--- src/rtl/mux_scan_pkg.sv ---
// Shared types and sizes for the 4:1 mux scan sampler.
// State encoding is exported so benches can decode the debug state port.
package mux_scan_pkg;

   localparam int NCH   = 4;
   localparam int SEL_W = 2;
   localparam int CNT_W = 8;

   typedef enum logic [1:0] {
      ST_IDLE   = 2'd0,
      ST_SETTLE = 2'd1,
      ST_HOLD   = 2'd2
   } state_t;

endpackage

--- src/rtl/mux_scan_sampler_timer.sv ---
// settle_timer: loadable down-counter that stops at zero and flags it.
// Load has priority over decrement.
module settle_timer
   import mux_scan_pkg::*;
(
   input  logic             clk,
   input  logic             rst,
   input  logic             i_load,
   input  logic [CNT_W-1:0] i_load_val,
   input  logic             i_dec,
   output logic             o_zero
);

   logic [CNT_W-1:0] r_cnt;

   always_ff @(posedge clk or posedge rst) begin
      if (rst) begin
         r_cnt <= '0;
      end else if (i_load) begin
         r_cnt <= i_load_val;
      end else if (i_dec && (r_cnt != '0)) begin
         r_cnt <= r_cnt - 1'b1;
      end
   end

   assign o_zero = (r_cnt == '0);

endmodule

--- src/rtl/mux_scan_sampler.sv ---
// Drives the mux select through channels a..d, samples w after SETTLE cycles
// on each, and offers the assembled 4-bit word on a valid/ready handshake.
module mux_scan_sampler
   import mux_scan_pkg::*;
#(
   parameter int SETTLE = 2
)
(
   input  logic       clk,
   input  logic       rst,
   input  logic       start,
   input  logic       w,
   output logic       s1,
   output logic       s0,
   output logic       busy,
   output logic [3:0] data,
   output logic       valid,
   input  logic       ready,
   output logic [1:0] dbg_state
);

   // Handshake: data transfers at a rising edge where valid && ready; valid
   // never drops without a transfer and data is stable while valid is high.

   localparam logic [CNT_W-1:0] LOAD_VAL = CNT_W'(SETTLE - 1);
   localparam logic [SEL_W-1:0] LAST_CH  = SEL_W'(NCH - 1);

   state_t           r_state;
   state_t           w_state_nxt;
   logic [SEL_W-1:0] r_sel;
   logic [2:0]       r_shadow;
   logic [3:0]       r_data;
   logic             r_valid;
   logic             r_busy;

   logic w_zero;
   logic w_load;
   logic w_dec;
   logic w_accept;
   logic w_sample;
   logic w_finish;
   logic w_handshake;

   settle_timer u_timer (
      .clk        (clk),
      .rst        (rst),
      .i_load     (w_load),
      .i_load_val (LOAD_VAL),
      .i_dec      (w_dec),
      .o_zero     (w_zero)
   );

   always_ff @(posedge clk or posedge rst) begin
      if (rst) begin
         r_state <= ST_IDLE;
      end else begin
         r_state <= w_state_nxt;
      end
   end

   always_comb begin
      w_state_nxt = r_state;
      w_load      = 1'b0;
      w_dec       = 1'b0;
      w_accept    = 1'b0;
      w_sample    = 1'b0;
      w_finish    = 1'b0;
      w_handshake = 1'b0;
      case (r_state)
         ST_IDLE: begin
            if (start) begin
               w_accept    = 1'b1;
               w_load      = 1'b1;
               w_state_nxt = ST_SETTLE;
            end
         end
         ST_SETTLE: begin
            if (!w_zero) begin
               w_dec = 1'b1;
            end else begin
               w_sample = 1'b1;
               if (r_sel == LAST_CH) begin
                  w_finish    = 1'b1;
                  w_state_nxt = ST_HOLD;
               end else begin
                  w_load = 1'b1;
               end
            end
         end
         ST_HOLD: begin
            // start is deliberately not looked at here, even on the handshake edge
            if (r_valid && ready) begin
               w_handshake = 1'b1;
               w_state_nxt = ST_IDLE;
            end
         end
         default: begin
            w_state_nxt = ST_IDLE;
         end
      endcase
   end

   always_ff @(posedge clk or posedge rst) begin
      if (rst) begin
         r_sel    <= '0;
         r_shadow <= '0;
         r_data   <= '0;
         r_valid  <= 1'b0;
         r_busy   <= 1'b0;
      end else begin
         if (w_accept) begin
            r_sel  <= '0;
            r_busy <= 1'b1;
         end
         if (w_sample && !w_finish) begin
            r_shadow[r_sel] <= w;
            r_sel           <= r_sel + 1'b1;
         end
         if (w_finish) begin
            r_data  <= {w, r_shadow};
            r_valid <= 1'b1;
         end
         if (w_handshake) begin
            r_valid <= 1'b0;
            r_busy  <= 1'b0;
            r_sel   <= '0;
         end
      end
   end

   assign s1        = r_sel[1];
   assign s0        = r_sel[0];
   assign busy      = r_busy;
   assign data      = r_data;
   assign valid     = r_valid;
   assign dbg_state = r_state;

endmodule

--- config.mk ---
export PLATFORM = ihp-sg13g2
export DESIGN_NAME = mux_scan_sampler
export DESIGN_NICKNAME = d
export VERILOG_FILES = /design/src/rtl/mux_scan_pkg.sv /design/src/rtl/mux_scan_sampler_timer.sv /design/src/rtl/mux_scan_sampler.sv
export SDC_FILE = /design/constraint.sdc
export NUM_CORES = 1
export LEC_CHECK = 0
export ABC_AREA = 1
export BUFFER_PORTS_ARGS = -buffer_cell sg13g2_buf_4
export CORE_AREA = 30 30 93 96
export CTS_CLUSTER_DIAMETER = 150
export DETAILED_ROUTE_END_ITERATION = 16
export DIE_AREA = 0 0 123 126
export PLACE_DENSITY = 0.7
export SLEW_MARGIN = 20
export SYNTH_ARGS = -nofsm -noshare
export SYNTH_HDL_FRONTEND = slang
export SYNTH_SLANG_ARGS = --single-unit
--- constraint.sdc ---
create_clock -name clk -period 1.7 [get_ports clk]
set_clock_uncertainty 0.2 [all_clocks]
set_input_delay 0.34 -clock clk [delete_from_list [all_inputs] [get_ports clk]]
set_output_delay 0.34 -clock clk [all_outputs]
set_load 0.1 [all_outputs]
==> results of run 1 <==
[final timing paths]
path	startpoint	to	slack, ns	depth (start not counted)
min reg2reg	data[2]	data[2]	0.1	2
max in group asynchronous	rst	u_timer.r_cnt[0]	0.71	3
max reg2reg	u_timer.r_cnt[0]	u_timer.r_cnt[1]	0.13	9
min	data[2]	data[2]	0.1	2
max	u_timer.r_cnt[0]	u_timer.r_cnt[1]	0.13	9
min in group asynchronous	rst	dbg_state[0]	0.27	2
[cells by family after synthesis]
group                  synth area share
AND/OR/NAND/NOR                  0.3047
flip-flops                       0.5468
buffers and inverters           0.07522
AO/OA/AOI/OAI                   0.07329
[metal layers]
layer | vias up | global-route usage
Metal5 | - | 0
Metal2 | 405 | 0.07947
Metal4 | 0 | 0
Metal3 | 16 | 0.04457
Metal1 | 460 | -
[metrics by stage]
step                setup WS [ns]  cells  total power, mW  cell area (µm²)
floorplan                  0.1628    122           0.6357             1882
global placement           0.2500    140           0.6437             2097
detailed placement         0.1469    140           0.6443             2097
CTS                        0.1427    148           0.8108             2159
global route             0.001073    148           0.8322             2159
finish                     0.1256    148           0.8031             2159
[registers in the layout, indices dropped and copies added, names as in the netlist]
register       cells
busy               1
data               4
dbg_state          2
r_sel              2
r_shadow           3
u_timer.r_cnt      8
valid              1
[area by class of cell]
class | count | area share
flip-flops and latches | 21 | 0.4765
inverters | 20 | 0.05126
clock buffers | 5 | 0.02101
multi-input cells | 79 | 0.3294
clock inverters | 3 | 0.007563
repair buffers | 20 | 0.1143
[synth_stat cells]
master	count	area [µm²]
sg13g2_a21oi_1	1	9.072
sg13g2_dfrbpq_1	21	1029
sg13g2_buf_8	1	23.59
sg13g2_nor3_1	2	18.14
sg13g2_nand3b_1	1	12.70
sg13g2_inv_2	1	7.258
sg13g2_inv_1	19	103.4
sg13g2_nand2_2	2	21.77
sg13g2_nor2_2	1	10.89
sg13g2_a21o_1	3	38.10
sg13g2_buf_1	1	7.258
sg13g2_nor2b_1	1	9.072
sg13g2_and2_1	2	18.14
sg13g2_nand4_1	3	32.66
sg13g2_nor2b_2	2	25.40
sg13g2_o21ai_1	10	90.72
sg13g2_nor2_1	4	29.03
sg13g2_nand2b_1	1	9.072
sg13g2_nand3_1	19	172.4
sg13g2_nor3_2	2	32.66
sg13g2_nand2_1	25	181.4
[critical path, delay by kind of cell (launching register included)]
family / cells / cell delay [ns]
flip-flops: 1 / 0.21
AND/OR/NAND/NOR: 8 / 0.90
buffers and inverters: 1 / 0.15
[power by group through the flow]
stage | clock network, mW | logic, mW | registers [mW]
CTS | 0.178 | 0.0142 | 0.619
global placement | 0 | 0.0135 | 0.630
floorplan | 0 | 0.00548 | 0.630
detailed placement | 0 | 0.0141 | 0.630
finish | 0.170 | 0.0139 | 0.619
global route | 0.200 | 0.0153 | 0.617
==> results by group, run 1 <==
Run status
  – Status: completed

STA
  – Total negative slack: 0 ns
  – Upper clock frequency limit: between 600 and 700 MHz
  – Slew @ Worst Pin: roughly 0.24 ns
  – Number of slew-limit violations in the final report: 0
  – Worst-case hold slack: ~0.10 ns
  – Rel. slew slack: 0.9040
  – Final number of setup-violating endpoints: 0
  – Unrepaired setup endpoints after global routing: no
  – Max-fanout violation count: 0
  – Period minus WS final: 1.574 ns
  – Final Hold Vio Count: 0
  – Post-route clock period utilization: 0.9261

Routing
  – Post-detailed-route DRC marker count: 0
  – Highest metal layer with signal wires: Metal4
  – Router iterations before antenna repair: 4
  – Initial DRC count: 67
  – Metal3 routed wirelength: ~1.3 mm
  – Average detailed-routed wire length per instance: roughly 22 µm
  – Via total after detailed routing: ~880
  – Total routed wire length on the Metal2 layer: 1.867 mm
  – Total Wirelength: roughly 3.3 mm
  – Metal4 wire len: roughly 70 µm
  – DRT antenna net count: 0
  – Vias/cell: about 6.0

Pwr
  – NetSw: about 110 µW
  – Power share of the clock group: 0.211
  – Leakage component of the power: 124.3 nW
  – Power density cells: approximately 370 mW/mm²
  – Part of the total power dissipated in sequential elements: 0.771
  – Cell-internal power: slightly below 700 µW
  – Switching power as a share of total power: 0.1420
  – VDD IR-drop max: between 1.5 and 2 mV
  – Logic gate share of total power: 0.017

Synthesis
  – Synthesized netlist net count: between 100 and 150
  – Warning count from the yosys run: 1
  – Post-synthesis cell area: ~0.0019 mm²
  – Number of storage elements in the synthesis netlist: 21
  – Syn Area/Cell: 15.42 µm²
  – Instance count of the mapped netlist: 122
  – Number of distinct library cells after synthesis: 21
  – Sequential fraction of the synthesis area: 0.5468

CTS
  – Total of cells resized after clock tree synthesis: 0
  – Number of clock sinks: 21
  – Root buffer selected by CTS: sg13g2_buf_2
  – Number of hold-repair buffers added at the cts stage: 0
  – Clock-pin slew reported for the worst setup and hold paths after clock tree synthesis: roughly 0.060 ns
  – Clock Tree Buf Depth: 2
  – TritonCTS clock tree: built
  – Post-CTS setup repair buffer count: 0
  – Total number of H-tree levels: 2
  – Number of CTS-inserted buffers: 5
  – Insertion delay of the later-clocked pin in the worst-skew pair: 0.19 ns

Global route
  – Wire length of the first global-routing pass: between 5 and 6 mm
  – Vias in the first global route: about 830
  – Maximum number of pins on one net before global-route repair: 9
  – GRT Overall Usage: 0.02989
  – Leftover overflow at the end of global routing: 0
  – Number of antenna violations at the first check in global routing: 0

Critical path
  – Critical setup path kind: reg2reg
  – Master of the slowest instance on the critical path: sg13g2_dfrbpq_1
  – CP Capture Type: flop
  – Worst-path cell chain: nor2_2 > nand3_1 > nor3_2 > nand3_1 > nor2b_2 > nor2b_2 > buf_1 > nand3_1 > nand2_1
  – Delay of the slowest cell on the worst path: roughly 0.21 ns
  – Worst EP required: about 1.6 ns
  – Crit path arrival time: roughly 1.5 ns
  – Critical Path Source Type: flop
  – Most common cell type on the critical path: sg13g2_nand3_1
  – Maximum fanout along the worst path: 8

Finish
  – Area growth, synth to finish: 14.75%
  – Most common library cell in the layout ignoring fill and taps: sg13g2_nand2_1
  – Core utilization of the finished layout: 0.5385
  – Commonest non-fill, non-tap cells in the layout: 25 x sg13g2_nand2_1, 22 x sg13g2_inv_1, 21 x sg13g2_dfrbpq_1
  – Share of post-route cells with drive strength above 1: 0.1824
  – NumNets Final: 152
  – Layout fillers: about 230
  – Number of diodes added for antenna fixing: 0
  – Footprint of the multi-input gates: ~710 µm²
  – Seq. cell area: a little over 0.001 mm²

Floorplan
  – CORE AREA: ~0.004 mm²
  – Number of top-level design ports: 15
  – Width of the die: ~120 µm
  – Effective utilization at floorplan: 0.4692
  – Die area: about 0.015 mm²
  – Well-tap cell count: 0
  – Vert. Die Dim: roughly 130 µm
  – FP Rows: 17

Place
  – IO Port Bufs: 14
  – Placer's final routability congestion estimate: around 0.50
  – DP HPWL: about 2.5 mm

Run
  – Maximum capacitance violations: 0

Hold path
  – Class of the tightest hold or removal check: reg2reg
Note: power is estimated with default switching activity, not from simulation.
==> run 2, diff against run 1 <==
ABC_AREA = 0   (was 1)
PLACE_DENSITY = 0.71   (was 0.7)
TNS_END_PERCENT = 50   (was default)
==> run 2 against run 1 <==
Net effect: non-clock buffer count is 3 lower; wire length decreased by 3.1%; clock power hardly changed; flip-flop and latch count is the same.
==> results by group, run 2 <==
Pwr
  – Switching power as a share of total power: 0.1430
  – NetSw: roughly 120 µW
  – Logic gate share of total power: 0.028
  – Power share of the clock group: 0.201
  – VDD IR-drop max: between 2 and 2.5 mV
  – Cell-internal power: slightly above 700 µW
  – Part of the total power dissipated in sequential elements: 0.772
  – Leakage component of the power: about 130 nW
  – Power density cells: ~390 mW/mm²

STA
  – Number of slew-limit violations in the final report: 0
  – Final Hold Vio Count: 0
  – Total negative slack: 0 ns
  – Upper clock frequency limit: around 690 MHz
  – Period minus WS final: 1.442 ns
  – Rel. slew slack: 0.8633
  – Post-route clock period utilization: 0.8482
  – Slew @ Worst Pin: 0.3428 ns
  – Worst-case hold slack: about 0.13 ns
  – Final number of setup-violating endpoints: 0
  – Unrepaired setup endpoints after global routing: no
  – Max-fanout violation count: 0

Global route
  – Maximum number of pins on one net before global-route repair: 9
  – Vias in the first global route: 807
  – Number of antenna violations at the first check in global routing: 0
  – Wire length of the first global-routing pass: 5.133 mm
  – GRT Overall Usage: 0.03015
  – Leftover overflow at the end of global routing: 0

Routing
  – Average detailed-routed wire length per instance: 24.83 µm
  – Total Wirelength: 3.178 mm
  – Via total after detailed routing: around 810
  – Post-detailed-route DRC marker count: 0
  – Vias/cell: approximately 6.3
  – DRT antenna net count: 0
  – Router iterations before antenna repair: 4
  – Initial DRC count: 29

Finish
  – Area growth, synth to finish: 13.48%
  – Commonest non-fill, non-tap cells in the layout: 21 x sg13g2_dfrbpq_1, 14 x sg13g2_buf_4, 11 x sg13g2_o21ai_1
  – Largest register FFs: 8
  – Largest register by flop count: u_timer.r_cnt
  – Most common library cell in the layout ignoring fill and taps: sg13g2_dfrbpq_1
  – Fin area: approximately 0.0022 mm²
  – NumNets Final: 132
  – Share of post-route cells with drive strength above 1: 0.1641
  – Seq. cell area: a little over 0.001 mm²
  – Number of diodes added for antenna fixing: 0
  – Layout fillers: roughly 230
  – Footprint of the multi-input gates: 805.6 µm²
  – Final cell count without fillers: 128

Synthesis
  – Warning count from the yosys run: 1
  – Syn Area/Cell: between 15 and 20 µm²
  – Number of storage elements in the synthesis netlist: 21
  – Share of the synthesized area in the top cell type: 0.5421
  – Biggest area contributors in the synthesized netlist: sg13g2_dfrbpq_1 54%, sg13g2_mux2_1 8.6%, sg13g2_o21ai_1 5.3%, sg13g2_a21oi_1 4.3%, sg13g2_nand2_1 2.7%
  – Synthesized netlist net count: about 110
  – Cell types with the highest counts after synthesis: 21 x sg13g2_dfrbpq_1, 11 x sg13g2_o21ai_1, 9 x sg13g2_a21oi_1, 9 x sg13g2_mux2_1
  – Number of distinct library cells after synthesis: 24
  – Sequential fraction of the synthesis area: 0.5421
  – Cell type with the largest total area after synthesis: sg13g2_dfrbpq_1
  – Top-count cell post-synth: sg13g2_dfrbpq_1
  – Leading register cell type out of synthesis: sg13g2_dfrbpq_1
  – Post-synthesis cell area: roughly 0.0019 mm²
  – Instance count of the mapped netlist: about 110

Critical path
  – Worst setup slack for register-to-register paths: 0.26 ns
  – Critical setup path kind: reg2reg
  – Critical path startpoint: u_timer.r_cnt[3]
  – Critical Path Source Type: flop
  – Capturing instance or port of the critical path: data[2]
  – Category of cells accounting for the largest share of critical-path delay: simple AND/OR/NAND/NOR gates
  – Worst reg2reg path startpoint: u_timer.r_cnt[3]
  – Master of the slowest instance on the critical path: sg13g2_nor4_2
  – Endpoint of the most critical register-to-register path: data[2]
  – Cell count of the worst reg-to-reg path: 3
  – Worst-path cell chain: or4_1 > nor4_2 > mux2_1
  – Number of buffers and inverters on the critical path: 0
  – Worst EP required: between 1.5 and 2 ns
  – CP Depth: 3
  – Maximum fanout along the worst path: 7
  – Crit path arrival time: 1.32 ns
  – Delay of the slowest cell on the worst path: ~0.34 ns
  – CP Capture Type: flop

Place
  – DP HPWL: about 2.5 mm
  – Placement Cell Area: 0.002092 mm²
  – IO Port Bufs: 14
  – Placed cell count: 120
  – Placer's final routability congestion estimate: between 0.4 and 0.5

CTS
  – Total of cells resized after clock tree synthesis: 0
  – Clock Tree Buf Depth: 2
  – Root buffer selected by CTS: sg13g2_buf_2
  – Number of clock sinks: 21
  – Total number of H-tree levels: 2
  – Number of CTS-inserted buffers: 5
  – Clock-pin slew reported for the worst setup and hold paths after clock tree synthesis: around 0.06 ns
  – Insertion delay of the later-clocked pin in the worst-skew pair: between 0.15 and 0.2 ns
  – TritonCTS clock tree: built
  – Number of hold-repair buffers added at the cts stage: 0
  – Post-CTS setup repair buffer count: 0

Floorplan
  – Width of the die: between 100 and 150 µm
  – Effective utilization at floorplan: 0.4733
  – Vert. Die Dim: ~130 µm
  – CORE AREA: 0.004010 mm²
  – Well-tap cell count: 0
  – Number of top-level design ports: 15
  – Die area: between 0.015 and 0.02 mm²
  – FP Rows: 17

Run
  – Maximum capacitance violations: 0

Hold path
  – Class of the tightest hold or removal check: reg2reg

Run status
  – Status: completed
-- run 2: stage by stage --
| stage | power [mW] | utilization | worst slack (ns) |
|---|---|---|---|
| 2_1_floorplan | 0.6705 | - | 0.1397 |
| 5_1_grt | 0.8700 | 0.5371 | 0.1883 |
| 3_5_place_dp | 0.6818 | 0.5217 | 0.2691 |
| 6_report | 0.8391 | 0.5371 | 0.2580 |
| 4_1_cts | 0.8490 | 0.5371 | 0.2518 |
| 3_3_place_gp | 0.6812 | 0.5217 | 0.3076 |
-- run 2: how the worst min path moves through the flow --
stage | from | depth (start not counted) | to | slack [ns]
2_1_floorplan | u_timer.r_cnt[2] | 2 | u_timer.r_cnt[2] | 0.09
3_3_place_gp | busy | 2 | busy | 0.11
3_5_place_dp | busy | 2 | busy | 0.11
4_1_cts | data[0] | 1 | data[0] | 0.13
5_1_grt | w | 2 | r_shadow[1] | 0.12
6_report | data[0] | 1 | data[0] | 0.13
-- run 2: logic make-up (layout without fill, tap and decap cells) --
kind of cell | count (synthesis) | after routing | synth area share
AO/OA/AOI/OAI | 23 | 23 | 0.1137
multiplexers | 9 | 9 | 0.08605
buffers and inverters | 9 | 31 | 0.03346
AND/OR/NAND/NOR | 44 | 44 | 0.2247
flip-flops | 21 | 21 | 0.5421
-- run 2: power by group through the flow --
stage | Clock, mW | Sequential (mW) | Combinational [mW]
6_report | 0.168 | 0.647 | 0.0234
3_5_place_dp | 0 | 0.658 | 0.0236
4_1_cts | 0.179 | 0.647 | 0.0238
5_1_grt | 0.199 | 0.645 | 0.0256
2_1_floorplan | 0 | 0.662 | 0.00893
3_3_place_gp | 0 | 0.658 | 0.0231
-- run 2: routing by layer --
metal	up-vias	routed length [µm]	track usage	share of wire
Metal5	-	0	0	0
Metal4	0	100	0	0.031
Metal3	16	1331	0.04480	0.42
Metal2	356	1745	0.08037	0.55
Metal1	435	-	-	-
-- run 2: area by class of cell --
class                   count  share of cell area
repair buffers             17              0.1045
flip-flops and latches     21              0.4777
clock inverters             3            0.007582
clock buffers               5             0.02106
inverters                   6             0.01516
multi-input cells          76              0.3741
==> run 3, diff against run 2 <==
clock period = 1.4 ns   (was 1.7 ns; I/O delays follow)
==> run 3 against run 2 <==
Net effect: non-clock buffer count is 7 higher; via count is 7.9% higher; first-iteration DRC count is 83% higher; sequential share of layout area is 1.0 points lower; register-to-register slack worse by 0.19 ns; sequential power is 22% higher; hold slack worse by 0.043 ns; power is 22% higher; final area is 2.9% higher; final cell count is 5.5% higher; critical path type unchanged.
==> results by group, run 3 (synthesized netlist as in run 2, its figures left out) <==
Run
  – Maximum capacitance violations: 0

Routing
  – Post-detailed-route DRC marker count: 0
  – Initial DRC count: 53
  – Vias/cell: between 6 and 7
  – Total Wirelength: between 3 and 4 mm
  – Average detailed-routed wire length per instance: approximately 25 µm
  – Via total after detailed routing: roughly 870
  – Router iterations before antenna repair: 4
  – DRT antenna net count: 0

Finish
  – Largest register FFs: 8
  – Most common library cell in the layout ignoring fill and taps: sg13g2_dfrbpq_1
  – Layout fillers: 224
  – Area growth, synth to finish: 16.73%
  – Seq. cell area: 0.001036 mm²
  – Largest register by flop count: u_timer.r_cnt
  – NumNets Final: 139
  – Number of diodes added for antenna fixing: 0
  – Footprint of the multi-input gates: between 800 and 900 µm²
  – Commonest non-fill, non-tap cells in the layout: 17 x sg13g2_dfrbpq_1, 14 x sg13g2_buf_4, 11 x sg13g2_o21ai_1
  – Share of post-route cells with drive strength above 1: 0.2000

STA
  – Post-route clock period utilization: 0.9494
  – Final number of setup-violating endpoints: 0
  – Final setup margin: roughly 0.071 ns
  – Upper clock frequency limit: between 700 and 800 MHz
  – Slew @ Worst Pin: between 0.15 and 0.2 ns
  – Final Hold Vio Count: 0
  – Rel. slew slack: 0.9211
  – Total negative slack: 0 ns
  – Period minus WS final: 1.329 ns
  – Number of slew-limit violations in the final report: 0
  – Max-fanout violation count: 0
  – Unrepaired setup endpoints after global routing: no

Critical path
  – Master of the slowest instance on the critical path: sg13g2_or4_1
  – CP Capture Type: flop
  – Crit path arrival time: between 1 and 1.5 ns
  – Critical setup path kind: reg2reg
  – Category of cells accounting for the largest share of critical-path delay: simple AND/OR/NAND/NOR gates
  – Maximum fanout along the worst path: 6
  – Worst EP required: roughly 1.3 ns
  – Number of buffers and inverters on the critical path: 1
  – Worst-path cell chain: or4_1 > nor4_2 > buf_1 > mux2_1
  – Critical Path Source Type: flop
  – Delay of the slowest cell on the worst path: roughly 0.28 ns

Global route
  – Maximum number of pins on one net before global-route repair: 9
  – Number of antenna violations at the first check in global routing: 0
  – GRT Overall Usage: 0.03157
  – Wire length of the first global-routing pass: around 5.5 mm
  – Vias in the first global route: a little under 900
  – Leftover overflow at the end of global routing: 0

Pwr
  – VDD IR-drop max: 3.097 mV
  – Total Power Consumption: between 1 and 1.5 mW
  – Leakage component of the power: between 100 and 150 nW
  – Power density cells: ~460 mW/mm²

Place
  – Post-Place Worst Slack: 0.07075 ns
  – IO Port Bufs: 14
  – Placer's final routability congestion estimate: between 0.4 and 0.5
  – DP HPWL: approximately 2.7 mm

Floorplan
  – Well-tap cell count: 0
  – Width of the die: approximately 120 µm
  – Effective utilization at floorplan: 0.4733
  – Die area: about 0.015 mm²
  – Number of top-level design ports: 15
  – Vert. Die Dim: ~130 µm
  – CORE AREA: about 0.0040 mm²
  – FP Rows: 17

CTS
  – Number of hold-repair buffers added at the cts stage: 0
  – Insertion delay of the later-clocked pin in the worst-skew pair: roughly 0.20 ns
  – Clock-pin slew reported for the worst setup and hold paths after clock tree synthesis: around 0.070 ns
  – Number of CTS-inserted buffers: 5
  – Total number of H-tree levels: 2
  – Number of clock sinks: 21
  – TritonCTS clock tree: built
  – Total of cells resized after clock tree synthesis: 0
  – Root buffer selected by CTS: sg13g2_buf_2
  – Clock Tree Buf Depth: 2
  – Post-CTS setup repair buffer count: 0

Run status
  – Status: completed

Hold path
  – Class of the tightest hold or removal check: in2reg
-- run 3: cell types whose count changed in the layout (fill, tap and decap cells not counted) --
| cell | before | now |
|---|---|---|
| sg13g2_buf_2 | 5 | 7 |
| sg13g2_dfrbpq_1 | 21 | 17 |
| sg13g2_dfrbpq_2 | 0 | 4 |
| sg13g2_buf_1 | 3 | 8 |
-- run 3: power breakdown --
part	internal, mW	switching (mW)
Combinational	0.0120	0.0169
Clock	0.0778	0.128
Sequential	0.785	0.00223
-- run 3: final timing paths --
check	from	endpoint	slack, ns	cells after the start
setup / recovery	u_timer.r_cnt[4]	data[1]	0.07	4
hold / removal	w	data[3]	0.08	2
setup reg to reg	u_timer.r_cnt[4]	data[1]	0.07	4
hold reg to reg	r_shadow[0]	data[0]	0.13	1
max in group asynchronous	rst	u_timer.r_cnt[6]	0.58	3
min in group asynchronous	rst	r_sel[1]	0.21	2
-- run 3: cell type report --
cell class                 instances  area share
inverter                           6     0.01474
multi-input combinational         76      0.3636
clock buffer                       5     0.02048
timing repair buffer              24      0.1261
clock inverter                     3    0.007371
sequential                        21      0.4676
-- run 3: per-stage QoR --
stage / area, µm² / hold slack (ns) / utilization / instances
floorplan: 1905 / 0.09220 / - / 106
global placement: 2154 / 0.1092 / 0.5371 / 127
detailed placement: 2154 / 0.1121 / 0.5371 / 127
CTS: 2215 / 0.07025 / 0.5525 / 135
global route: 2215 / 0.05550 / 0.5525 / 135
finish: 2215 / 0.08257 / 0.5525 / 135
-- run 3: per-layer routing --
metal / vias up / global-route usage / routed length [µm]
Metal1: 450 / - / -
Metal2: 403 / 0.08455 / 1861
Metal3: 18 / 0.04660 / 1394
Metal4: 0 / 0 / 110
Metal5: - / 0 / 0
